## config.mk

```make
export PLATFORM = asap7
export DESIGN_NAME = scrambler_frm
export DESIGN_NICKNAME = d
export VERILOG_FILES = /design/src/rtl/scrambler_frm.sv
export SDC_FILE = /design/constraint.sdc
export NUM_CORES = 1
export LEC_CHECK = 0
export ABC_AREA = 1
export BUFFER_PORTS_ARGS = -buffer_cell BUFx2_ASAP7_75t_R
export CAP_MARGIN = 20
export CORE_UTILIZATION = 57
export CORNER = TC
export DETAILED_ROUTE_END_ITERATION = 12
export PLACE_DENSITY = 0.79
export SYNTH_ARGS = -nofsm -noshare
export SYNTH_HDL_FRONTEND = slang
export SYNTH_SLANG_ARGS = --single-unit
```

## constraint.sdc

```tcl
# times in ps, capacitances in fF
create_clock -name clk -period 270 [get_ports clk]
set_clock_uncertainty 10 [all_clocks]
set_input_delay 13.5 -clock clk [delete_from_list [all_inputs] [get_ports clk]]
set_output_delay 13.5 -clock clk [all_outputs]
set_load 3 [all_outputs]
```

## src/rtl/scrambler_frm.sv

```systemverilog
// Additive Fibonacci LFSR scrambler/descrambler; DATA_W key bits per beat, reseeded on every frame start.
// Latency: one cycle from an accepted beat to out_valid; frame_done pulses the cycle after the last accept.
// Backpressure: in_ready needs RUN and a free or draining output slot; LFSR and beat count hold without an accept.
module scrambler_frm #(
    parameter int                LFSR_W    = 10,
    parameter logic [LFSR_W-1:0] TAPS      = 10'b10_0000_0100,
    parameter logic [LFSR_W-1:0] SEED      = '1,
    parameter int                DATA_W    = 1,
    parameter int                FRAME_LEN = 8
) (
    input  logic              clk,
    input  logic              rst,
    input  logic              start,
    input  logic              bypass,
    input  logic              in_valid,
    output logic              in_ready,
    input  logic [DATA_W-1:0] in_data,
    output logic              out_valid,
    input  logic              out_ready,
    output logic [DATA_W-1:0] out_data,
    output logic              busy,
    output logic              frame_done
);

    typedef enum logic {
        ST_IDLE,
        ST_RUN
    } state_t;

    localparam int               CNT_W     = (FRAME_LEN > 1) ? $clog2(FRAME_LEN) : 1;
    localparam logic [CNT_W-1:0] LAST_BEAT = CNT_W'(FRAME_LEN - 1);

    state_t              state_q, state_d;
    logic [LFSR_W-1:0]   lfsr_q, lfsr_d;
    logic [LFSR_W-1:0]   lfsr_adv;
    logic [CNT_W-1:0]    cnt_q, cnt_d;
    logic                busy_q, busy_d;
    logic                done_q, done_d;
    logic                out_vld_q, out_vld_d;
    logic [DATA_W-1:0]   out_dat_q, out_dat_d;
    logic [DATA_W-1:0]   key;
    logic                accept;

    assign in_ready   = busy_q & (~out_vld_q | out_ready);
    assign accept     = in_valid & in_ready;
    assign out_valid  = out_vld_q;
    assign out_data   = out_dat_q;
    assign busy       = busy_q;
    assign frame_done = done_q;

    // Unrolled keystream: key[i] is the feedback bit after i single steps from the beat's start state.
    always_comb begin
        lfsr_adv = lfsr_q;
        key      = '0;
        for (int i = 0; i < DATA_W; i++) begin
            key[i]   = ^(lfsr_adv & TAPS);
            lfsr_adv = {lfsr_adv[LFSR_W-2:0], key[i]};
        end
    end

    always_comb begin
        state_d   = state_q;
        lfsr_d    = lfsr_q;
        cnt_d     = cnt_q;
        busy_d    = busy_q;
        done_d    = 1'b0;
        out_vld_d = out_vld_q;
        out_dat_d = out_dat_q;

        if (accept) begin
            out_vld_d = 1'b1;
            out_dat_d = bypass ? in_data : (in_data ^ key);
        end else if (out_ready) begin
            out_vld_d = 1'b0;
        end

        case (state_q)
            ST_IDLE: begin
                if (start) begin
                    lfsr_d  = SEED;
                    cnt_d   = '0;
                    state_d = ST_RUN;
                    busy_d  = 1'b1;
                end
            end
            ST_RUN: begin
                // start is deliberately not looked at here, even alongside the last beat
                if (accept) begin
                    lfsr_d = lfsr_adv;
                    if (cnt_q == LAST_BEAT) begin
                        cnt_d   = '0;
                        state_d = ST_IDLE;
                        busy_d  = 1'b0;
                        done_d  = 1'b1;
                    end else begin
                        cnt_d = cnt_q + CNT_W'(1);
                    end
                end
            end
            default: begin
                state_d = ST_IDLE;
                busy_d  = 1'b0;
            end
        endcase
    end

    always_ff @(posedge clk or posedge rst) begin
        if (rst) begin
            state_q   <= ST_IDLE;
            lfsr_q    <= SEED;
            cnt_q     <= '0;
            busy_q    <= 1'b0;
            done_q    <= 1'b0;
            out_vld_q <= 1'b0;
            out_dat_q <= '0;
        end else begin
            state_q   <= state_d;
            lfsr_q    <= lfsr_d;
            cnt_q     <= cnt_d;
            busy_q    <= busy_d;
            done_q    <= done_d;
            out_vld_q <= out_vld_d;
            out_dat_q <= out_dat_d;
        end
    end

endmodule
```

After elaboration in Yosys (flattened, before gate mapping)

Cells that the tools add are included.

Add/subtract/negate cells: 1
Equality and inequality tests: 4
Mux-type cells: 21
Bitwise gates (word level): 6
Reductions and logical operators: 4

Operator list:

| cell                                                                    | count |
|---|---|
| 10-bit two-way mux                                                      | 2 |
| 10-bit one-hot mux with 2 select lines                                  | 1 |
| 1-bit two-way mux                                                       | 12 |
| 10-bit parity                                                           | 1 |
| 3-bit two-way mux                                                       | 3 |
| 3-bit one-hot mux with 2 select lines                                   | 1 |
| 2-bit by 1-bit inequality test with 1-bit output, second input constant | 2 |
| 1-bit one-hot mux with 2 select lines                                   | 2 |
| 3-bit by 1-bit adder with 3-bit output, second input constant           | 1 |
| 3-bit == test, second input constant                                    | 1 |
| 3-bit AND reduction                                                     | 1 |
| 1-bit AND                                                               | 2 |
| 2-bit inequality test, second input constant                            | 1 |
| 1-bit inverter                                                          | 2 |
| 2-bit AND reduction                                                     | 1 |
| 2-bit nonzero test                                                      | 1 |
| 1-bit OR                                                                | 1 |
| 1-bit bitwise XOR                                                       | 1 |

Register bits: 18
Input bits: 7
Output and inout bits: 5
Word-level logic and storage cells: 43

Longest topological paths before layout

Gate-level depths: netlist of the first run.

Word-level depth: 6
Gate-level depth with buffers: 7
Depth with buffers taken out: 6

Least setup slack after synthesis of the first run

OpenSTA, ideal clock, no wires.

Path type: register to register
Start point: reg out_vld_q (netlist: out_valid)
End point: reg cnt_q[1]
Setup time: 28.4 ps
Data arrival time: 192.8 ps
Data required time: 231.6 ps
Path slack: 38.8 ps
Cell stages (with the launch flop): 7
Buffers on the path: 1
Period minus slack after synthesis: 231.2 ps
Path through: DFFASRHQNx1 OAI21x1 NOR2x2 AOI21x1 BUFx6f INVx4 OAI21x1

Word-level cells in the longest chain between the ends: 6

Ends and longest elaborated chain:

| element                                                    | line | source |
|---|---|---|
| from (decl)                                                | 39   | `logic out_vld_q, out_vld_d;` |
| from (signal assigned)                                     | 122  | `out_vld_q <= out_vld_d;` |
| 1-bit inverter                                             | 44   | `assign in_ready = busy_q & (~out_vld_q \| out_ready);` |
| 1-bit OR                                                   | 44   |  |
| 1-bit AND                                                  | 44   |  |
| 1-bit AND                                                  | 45   | `assign accept = in_valid & in_ready;` |
| 2-bit by 1-bit inequality test with 1-bit output (no line) | -    |  |
| 2-bit AND reduction (no line)                              | -    |  |
| to (signal assigned)                                       | 119  | `cnt_q <= cnt_d;` |
| to (decl)                                                  | 36   | `logic [CNT_W-1:0] cnt_q, cnt_d;` |

No other way between the ends.
A chain may end at the register's enable or synchronous reset.

Worst setup path in the final report of the first run

Start point: reg out_vld_q (netlist: out_valid)
End point: reg out_dat_q (netlist: out_data)

Word-level cells in the longest chain between the ends: 4

Ends and longest elaborated chain:

| element              | line | source |
|---|---|---|
| 1-bit inverter       | 44   |  |
| 1-bit OR             | 44   |  |
| 1-bit AND            | 44   |  |
| 1-bit AND            | 45   |  |
| to (signal assigned) | 123  | `out_dat_q <= out_dat_d;` |
| to (decl)            | 40   | `logic [DATA_W-1:0] out_dat_q, out_dat_d;` |

No other way between the ends.

==> results.sh, run 1 <==
export IMPL_cts_post_setup_buffers_inserted=0
export IMPL_first_pass_iters=2
export IMPL_cts_root_buf="BUFx2"
export IMPL_grt_pass1_vias=939
export IMPL_grt_pass1_wl_um=393
export IMPL_post_route_period_util_pct=92.0
export IMPL_power_per_cell_area_nw_per_um2=24200
export IMPL_power_mw=0.442
export IMPL_report_final_slew_viol_count=0
export IMPL_ys_types=20
export IMPL_ys_seq_area_share_pct=46.8
export IMPL_fin_crit_ps=248
export IMPL_worstPathArrival_ps=267
export IMPL_num_rows=18
export IMPL_crit_chain="OAI21x1 > NOR2x2 > BUFx3 > INVx1 > AOI21x1 > AOI21x1 > BUFx2"
export IMPL_holdBufCountCts=9
export IMPL_fmax_mhz=4030
export IMPL_area_delta_synth_final_pct=25.2
export IMPL_die_area_um2=49.8
export IMPL_cap_viol_max_count=0
export IMPL_syn_inst=104
export IMPL_crit_type="register to register"
export IMPL_floorplan_initialDensity_pct=59.7
export IMPL_dp_hpwl_um=172
export IMPL_htreeDepth=1
export IMPL_worstMarginPinSlew_ps=159
export IMPL_cts_tree="built"
export IMPL_grt_max_degree=16
export IMPL_gp_congestion=0.466
export IMPL_drt_first_iter_violations=9
export IMPL_status="finished clean"
export IMPL_hold_class="input port to async pin"
export IMPL_relSlewSlack_pct=50.4
export IMPL_setup_viol=0
export IMPL_num_io_pins=12
export IMPL_ys_ff_latch=18
export IMPL_vias=948
export IMPL_core_um2=24.4
export IMPL_routed_wl_um=216
export IMPL_layout_drive_gt1_share_pct=25.2
export IMPL_clk_latency_ps=44
export IMPL_rsz0062_at_grt="no"
export IMPL_ctsResizeCount=0
export IMPL_start_kind="register"
export IMPL_fin_tns_setup_ps=0
export IMPL_synth_avg_cell_area_um2=0.140
export IMPL_antenna_left=0
export IMPL_overflow=0
export IMPL_required_ps=288
export IMPL_cts_sinks=18
export IMPL_grt_usage_pct=6.09
export IMPL_r2r_start="out_valid"
export IMPL_critPathMostFrequentCell="AOI21x1"
export IMPL_clk_pin_slew_worst_paths_ps=28
export IMPL_reg2regPathDepth=7
export IMPL_die_y_um=7.06
export IMPL_vias_per_cell=5.18
export IMPL_netlist_area_um2=14.6
export IMPL_r2r_end="out_data"
export IMPL_ys_warn_count=1
export IMPL_r2r_setup_slack_ps=22
export IMPL_drc=0
export IMPL_cp_max_fo=5
export IMPL_die_w_um=7.06
export IMPL_slowest_delay_ps=76
export IMPL_num_nets_final=156
export IMPL_cpMaxStageDelayCell="DFFASRHQNx1"
export IMPL_end_kind="register"
export IMPL_irDropWorstVdd_mv=10.6
export IMPL_wire_per_inst_um=1.18
export IMPL_power_leakage_nw=11.2
export IMPL_cts_buffers_inserted=3
export IMPL_cts_buffer_depth=2
export IMPL_hold_violations=0
export IMPL_port_buffers=11
export IMPL_antennaDiodeCount=0
## cells in the final DEF, fill, tap and decap left out, types with 2 or more instances in the layout
cell type / n
NAND2x1: 24
BUFx2: 23
INVx1: 18
DFFASRHQNx1: 18
TIEHIx1: 18
OAI21x1: 15
NOR2x1: 7
BUFx3: 5
AOI21x1: 4
AO21x1: 3
INVx4: 2
XOR2x2: 2
## per-layer routing
metal | up-vias | GRT usage [%] | wire length (um) | part of all wire, %
M7 | - | 0 | 0 | 0
M6 | 0 | 0 | 0 | 0
M5 | 0 | 1.96 | 5 | 2.3
M4 | 8 | 1.75 | 16 | 7.4
M3 | 40 | 12.8 | 112 | 52
M2 | 518 | 13.3 | 81 | 38
M1 | 382 | - | - | -
## worst max-delay path, delay by kind of cell (launching register included)
kind	cells	cell delay, ps
compound gates	3	61
buf+inv	3	63
flops	1	76
simple gates	1	22
## registers in the layout, indices dropped and copies added, names as in the netlist
signal / flops
busy: 1
lfsr_q: 10
state_q: 1
out_valid: 1
cnt_q: 3
frame_done: 1
out_data: 1
## cell type report
| cell class | instances | area [um2] |
|---|---|---|
| Clock buffer | 3 | 0.219 |
| Fill cell | 132 | 6.17 |
| Inverter | 21 | 1.02 |
| Multi-Input combinational cell | 62 | 6.44 |
| Sequential cell | 18 | 6.82 |
| Tap cell | 36 | 1.05 |
| Tie cell | 18 | 0.787 |
| Timing Repair Buffer | 25 | 1.90 |
## synth_stat cells, drive strengths merged
| library cell | number | area, um2 |
|---|---|---|
| TIEHI | 1 | 0.0437 |
| XNOR2 | 1 | 0.160 |
| AND2 | 2 | 0.233 |
| NAND2 | 24 | 2.10 |
| XOR2 | 2 | 0.321 |
| AND3 | 1 | 0.0875 |
| INV | 21 | 1.02 |
| BUF | 2 | 0.233 |
| AO21 | 3 | 0.262 |
| AOI21 | 4 | 0.467 |
| DFFASRHQN | 18 | 6.82 |
| NOR3 | 1 | 0.160 |
| AOI22 | 1 | 0.146 |
| NOR2 | 8 | 0.758 |
| OAI21 | 15 | 1.75 |
## through the flow
step                std cells  setup slack [ps]  area [um2]  utilization, %  hold WS, ps
floorplan                 121              38.8        15.3               -        0.274
global placement          171              29.5        17.4            71.1         20.1
finish                    183              21.6        18.2            74.7         7.54
global route              183              11.6        18.2            74.7         6.78
detailed placement        171              26.8        17.4            71.1         20.2
CTS                       183              19.2        18.2            74.7         5.89
## how the worst max path moves through the flow
stage | end | slack (ps) | from
3_5_place_dp | lfsr_q[4] | 27 | state_q
6_report | out_data | 22 | out_valid
5_1_grt | out_data | 12 | out_valid
3_3_place_gp | lfsr_q[5] | 30 | busy
4_1_cts | out_data | 19 | out_valid
2_1_floorplan | cnt_q[1] | 39 | out_valid
## where the power goes
group          internal [mW]  switching (mW)  leakage (nW)
Clock                 0.0116          0.0221         0.205
Combinational         0.0991           0.148          7.81
Sequential             0.130          0.0309          3.14
## cell families (layout without fill, tap and decap cells)
kind of cell           count (synthesis)  in the layout  share of synthesized area, %
AO/OA/AOI/OAI                         23             23                          18.0
XOR/XNOR                               3              3                          3.30
buffers and inverters                 23             49                          8.61
flip-flops                            18             18                          46.8
other                                  1             18                         0.300
AND/OR/NAND/NOR                       36             36                          22.9
(Power assumes the default switching activity.)
==> inputs of run 2 (changes only) <==
--- a/config.mk
+++ b/config.mk
@@ -12,4 +12,5 @@
 export CORNER = TC
 export DETAILED_ROUTE_END_ITERATION = 12
+export GPL_TIMING_DRIVEN = 0
 export PLACE_DENSITY = 0.79
 export SYNTH_ARGS = -nofsm -noshare
==> constraint.sdc (replaced) <==
# times in ps, capacitances in fF
create_clock -name clk -period 270 [get_ports clk]
set_clock_uncertainty 10 [all_clocks]
set_input_delay 27 -clock clk [delete_from_list [all_inputs] [get_ports clk]]
set_output_delay 27 -clock clk [all_outputs]
set_load 3 [all_outputs]
==> results.sh, run 2 (synthesis gave the netlist of run 1 again) <==
export IMPL_status="finished clean"
export IMPL_hold_path_startpoint="bypass"
export IMPL_hold_depth=4
export IMPL_relSlewSlack_pct=43.8
export IMPL_fin_hold_ws_ps=6.75
export IMPL_cts_tree="built"
export IMPL_cap_viol_max_count=0
export IMPL_antennaDiodeCount=0
export IMPL_overflow=0
export IMPL_drt_first_iter_violations=17
export IMPL_floorplan_initialDensity_pct=59.7
export IMPL_largest_register_ffs=10
export IMPL_end_kind="register"
export IMPL_power_per_cell_area_nw_per_um2=24700
export IMPL_num_io_pins=12
export IMPL_port_buffers=11
export IMPL_multi_input_area_um2=6.44
export IMPL_routed_wl_um=229
export IMPL_area_delta_synth_final_pct=21.3
export IMPL_dp_hpwl_um=170
export IMPL_cts_post_setup_buffers_inserted=0
export IMPL_place_area_um2=17.2
export IMPL_intPower_mw=0.235
export IMPL_cts_root_buf="BUFx2"
export IMPL_core_um2=24.4
export IMPL_die_y_um=7.06
export IMPL_reg2regPathDepth=5
export IMPL_fill_cells=146
export IMPL_wl_m4_um=17
export IMPL_layout_drive_gt1_share_pct=20.9
export IMPL_start_kind="register"
export IMPL_grt_max_degree=19
export IMPL_wire_per_inst_um=1.31
export IMPL_clk_latency_ps=44
export IMPL_top_register="lfsr_q"
export IMPL_combPwrFrac_pct=56.6
export IMPL_cts_sinks=18
export IMPL_final_area_um2=17.7
export IMPL_hold_class="input port to register"
export IMPL_die_area_um2=49.8
export IMPL_power_mw=0.437
export IMPL_r2r_end="lfsr_q[1]"
export IMPL_vias=922
export IMPL_dr_wl_m3_um=126
export IMPL_setup_viol=0
export IMPL_reg_largest_list="lfsr_q x10, cnt_q x3"
export IMPL_worstPathArrival_ps=262
export IMPL_htreeDepth=1
export IMPL_required_ps=287
export IMPL_grt_usage_pct=6.34
export IMPL_power_switching_mw=0.202
export IMPL_cp_max_fo=10
export IMPL_num_rows=18
export IMPL_grt_pass1_wl_um=390
export IMPL_swShare_pct=46.1
export IMPL_post_route_period_util_pct=91.0
export IMPL_r2r_setup_slack_ps=24
export IMPL_grt_pass1_vias=872
export IMPL_irDropWorstVdd_mv=9.93
export IMPL_drc=0
export IMPL_worstMarginPinSlew_ps=180
export IMPL_report_final_slew_viol_count=0
export IMPL_wl_m2_um=78
export IMPL_pwr_share_seq_pct=35.6
export IMPL_seq_area_um2=6.82
export IMPL_r2r_start="busy"
export IMPL_pre_cts_ws_ps=24.3
export IMPL_antenna_left=0
export IMPL_fin_crit_ps=246
export IMPL_pwr_share_clk_pct=7.8
export IMPL_rsz0062_at_grt="no"
export IMPL_fmax_mhz=4070
export IMPL_cts_buffers_inserted=3
export IMPL_vias_per_cell=5.27
export IMPL_worst_slack_ps=24.3
export IMPL_clk_pin_slew_worst_paths_ps=29
export IMPL_hold_violations=0
export IMPL_num_nets_final=148
export IMPL_die_w_um=7.06
export IMPL_final_cell_mix="NAND2x1 (24), INVx1 (18), DFFASRHQNx1 (18), TIEHIx1 (18), BUFx2 (18)"
export IMPL_first_pass_iters=2
export IMPL_cts_buffer_depth=2
export IMPL_crit_type="register to register"
export IMPL_power_leakage_nw=10.5
export IMPL_layout_commonest_cell="NAND2x1"
export IMPL_gp_congestion=0.470
export IMPL_hold_path_end="out_data"
export IMPL_fin_tns_setup_ps=0
==> run 2: cell types whose count changed in the layout (fill, tap and decap cells not counted), sizes merged <==
| cell | before | now |
|---|---|---|
| BUF | 28 | 20 |
==> run 2: repair_timing <==
item	CTS	global route
endpoints found under the hold margin	2	0
hold buffers	4	0
resized for setup	0	0
==> run 2: layer usage <==
metal  GRT usage, %  up-vias  share of wire (%)
M6                0        0                  0
M4             1.84        6                7.4
M7                0        -                  0
M3             13.8       50                 55
M1                -      366                  -
M2             12.5      500                 34
M5             2.90        0                3.1
==> run 2: worst max path at each step <==
stage	startpoint	endpoint	slack [ps]	cells past startpoint
floorplan	out_valid	cnt_q[1]	39	6
global route	out_valid	lfsr_q[1]	17	6
global placement	out_valid	cnt_q[1]	28	6
finish	busy	lfsr_q[1]	24	5
CTS	out_valid	lfsr_q[4]	25	6
detailed placement	out_valid	lfsr_q[4]	24	6
==> run 2: stage by stage <==
| step | utilization (%) | std cells |
|---|---|---|
| 6_report | 72.4 | 175 |
| 5_1_grt | 72.4 | 175 |
| 4_1_cts | 72.4 | 175 |
| 3_5_place_dp | 70.3 | 168 |
| 3_3_place_gp | 70.3 | 168 |
| 2_1_floorplan | - | 121 |
==> run 2: layout make-up <==
cell class	count	area share, %
clock buffer	3	1.24
sequential	18	38.6
tap	36	5.94
inverter	21	5.78
timing repair buffer	15	6.19
multi-input combinational	62	36.5
buffer	2	1.32
tie	18	4.46
==> run 2: power groups by stage <==
stage / logic [mW] / registers [mW] / clock network, mW
3_3_place_gp: 0.240 / 0.157 / 0
5_1_grt: 0.260 / 0.158 / 0.0381
6_report: 0.247 / 0.156 / 0.0342
4_1_cts: 0.248 / 0.156 / 0.0353
2_1_floorplan: 0.216 / 0.155 / 0
3_5_place_dp: 0.246 / 0.158 / 0
==> run 2: worst max-delay path: stages (launching register included) <==
cell and delay, ps:
DFFASRHQNx1 78, INVx4 14, OAI21x1 21, NOR3x1 60, OAI21x1 23, NAND2x1 18
==> inputs of run 3 (changes only) <==
Settings changed: CELL_PAD_IN_SITES_DETAIL_PLACEMENT set to 0, CELL_PAD_IN_SITES_GLOBAL_PLACEMENT set to 2, CORE_UTILIZATION 57 to 39, PLACE_DENSITY 0.79 to unset, PLACE_DENSITY_LB_ADDON set to 0.1, SETUP_SLACK_MARGIN set to 40.0, SLEW_MARGIN set to 10.
==> results.sh, run 3 (synthesis gave the netlist of run 1 again) <==
export IMPL_routed_wl_um=241
export IMPL_die_w_um=8.11
export IMPL_cts_tree="built"
export IMPL_antennaDiodeCount=0
export IMPL_floorplan_initialDensity_pct=40.5
export IMPL_fin_tns_setup_ps=0
export IMPL_port_buffers=11
export IMPL_critPathTopFamily="flip-flops"
export IMPL_fmax_mhz=4410
export IMPL_num_rows=22
export IMPL_status="finished clean"
export IMPL_htreeDepth=1
export IMPL_reg_largest_list="lfsr_q x10, cnt_q x3"
export IMPL_worstMarginPinSlew_ps=184
export IMPL_cts_buffers_inserted=3
export IMPL_gp_congestion=0.467
export IMPL_cp_max_fo=3
export IMPL_drt_first_iter_violations=15
export IMPL_multi_input_area_um2=6.87
export IMPL_final_area_um2=19.4
export IMPL_critPathBufInv=3
export IMPL_cts_buffer_depth=2
export IMPL_grt_pass1_vias=915
export IMPL_fill_cells=207
export IMPL_top_register="lfsr_q"
export IMPL_start_kind="register"
export IMPL_antenna_left=0
export IMPL_fin_hold_ws_ps=3.22
export IMPL_clk_latency_ps=45
export IMPL_grt_usage_pct=4.87
export IMPL_relSlewSlack_pct=42.5
export IMPL_power_per_cell_area_nw_per_um2=25100
export IMPL_drc=0
export IMPL_num_io_pins=12
export IMPL_dp_hpwl_um=167
export IMPL_final_cell_mix="NAND2x1 (24), INVx1 (18), DFFASRHQNx1 (18), TIEHIx1 (18), BUFx2 (17)"
export IMPL_hold_class="input port to register"
export IMPL_layout_commonest_cell="NAND2x1"
export IMPL_cap_viol_max_count=0
export IMPL_worstPathArrival_ps=190
export IMPL_required_ps=233
export IMPL_rsz0062_at_grt="yes"
export IMPL_layout_drive_gt1_share_pct=27.3
export IMPL_grt_max_degree=19
export IMPL_setup_viol=0
export IMPL_cts_root_buf="BUFx2"
export IMPL_end_kind="output pin"
export IMPL_report_final_slew_viol_count=0
export IMPL_final_cells=194
export IMPL_place_area_um2=17.4
export IMPL_core_um2=35.9
export IMPL_wire_per_inst_um=1.24
export IMPL_grt_pass1_wl_um=404
export IMPL_cts_sinks=18
export IMPL_crit_type="register to output pin"
export IMPL_post_route_period_util_pct=83.9
export IMPL_hold_violations=0
export IMPL_largest_register_ffs=10
export IMPL_first_pass_iters=2
export IMPL_irDropWorstVdd_mv=5.27
export IMPL_area_delta_synth_final_pct=33.3
export IMPL_slowest_delay_ps=76
export IMPL_vias_per_cell=4.89
export IMPL_seq_area_um2=6.82
export IMPL_fin_crit_ps=227
export IMPL_cpMaxStageDelayCell="DFFASRHQNx1"
export IMPL_place_inst=176
export IMPL_vias=948
export IMPL_power_mw=0.488
export IMPL_crit_chain="INVx4 > OAI21x1 > INVx1 > BUFx3"
export IMPL_overflow=0
export IMPL_power_leakage_nw=12.6
export IMPL_clk_pin_slew_worst_paths_ps=32
export IMPL_die_y_um=8.11
export IMPL_die_area_um2=65.8
export IMPL_num_nets_final=158
run 3: cell count changes in the layout (fill, tap and decap cells not counted), sizes merged:
| cell | before | now |
|---|---|---|
| BUF | 20 | 30 |
| NOR3 | 1 | 2 |
run 3: worst paths after layout:
| check | slack (ps) | start | to | cells after the start |
|---|---|---|---|---|
| setup / recovery | 43 | busy | in_ready | 4 |
| hold / removal | 3 | bypass | out_data | 4 |
| min in group asynchronous | 9 | rst | cnt_q[0] | 2 |
| setup reg to reg | 47 | out_valid | lfsr_q[5] | 6 |
| max in group asynchronous | 161 | rst | lfsr_q[0] | 2 |
| hold reg to reg | 45 | cnt_q[2] | cnt_q[2] | 1 |
run 3: cell type report:
cell class | instances | share of cell area, %
multi-input combinational | 63 | 35.4
tie | 18 | 4.05
clock buffer | 4 | 2.03
tap | 44 | 6.61
timing repair buffer | 24 | 10.1
sequential | 18 | 35.1
inverter | 21 | 5.26
buffer | 2 | 1.50
run 3: worst reg2reg max path: cells and delay by family, from the launching register on:
kind / cells / stage delay (ps)
DFF: 1 / 71
AOI/OAI and AO/OA: 2 / 50
and+or+nand+nor: 3 / 48
buffers and inverters: 1 / 28
run 3: timing repair:
| action | in CTS | in global routing |
|---|---|---|
| setup buffers | 4 | 5 |
| cloned | 1 | 0 |
| hold buffers | 4 | 0 |
| pin swaps | 1 | 0 |
| endpoints found under the setup margin | 15 | 12 |
| resized for setup | 1 | 5 |
| endpoints found under the hold margin | 2 | 0 |
run 3: routing by layer:
metal,part of all wire (%),wire (um),vias up,global-route usage [%]
M7,0,0,-,0
M6,0,0,0,0
M5,2.9,7,0,2.10
M4,5.4,13,9,1.81
M3,51,122,31,9.56
M2,40,97,521,10.5
M1,-,-,387,-
run 3: stage by stage:
| stage | utilization (%) | setup slack [ps] |
|---|---|---|
| global placement | 48.4 | 25.6 |
| CTS | 52.3 | 40.6 |
| floorplan | - | 38.9 |
| finish | 54.1 | 43.5 |
| global route | 54.1 | 35.4 |
| detailed placement | 48.4 | 22.6 |
run 3: where the power goes:
part           switching, mW  internal, mW  total [mW]
Combinational          0.165         0.120       0.285
Sequential            0.0244         0.130       0.154
Clock                 0.0245        0.0239      0.0483
Total                  0.214         0.274       0.488
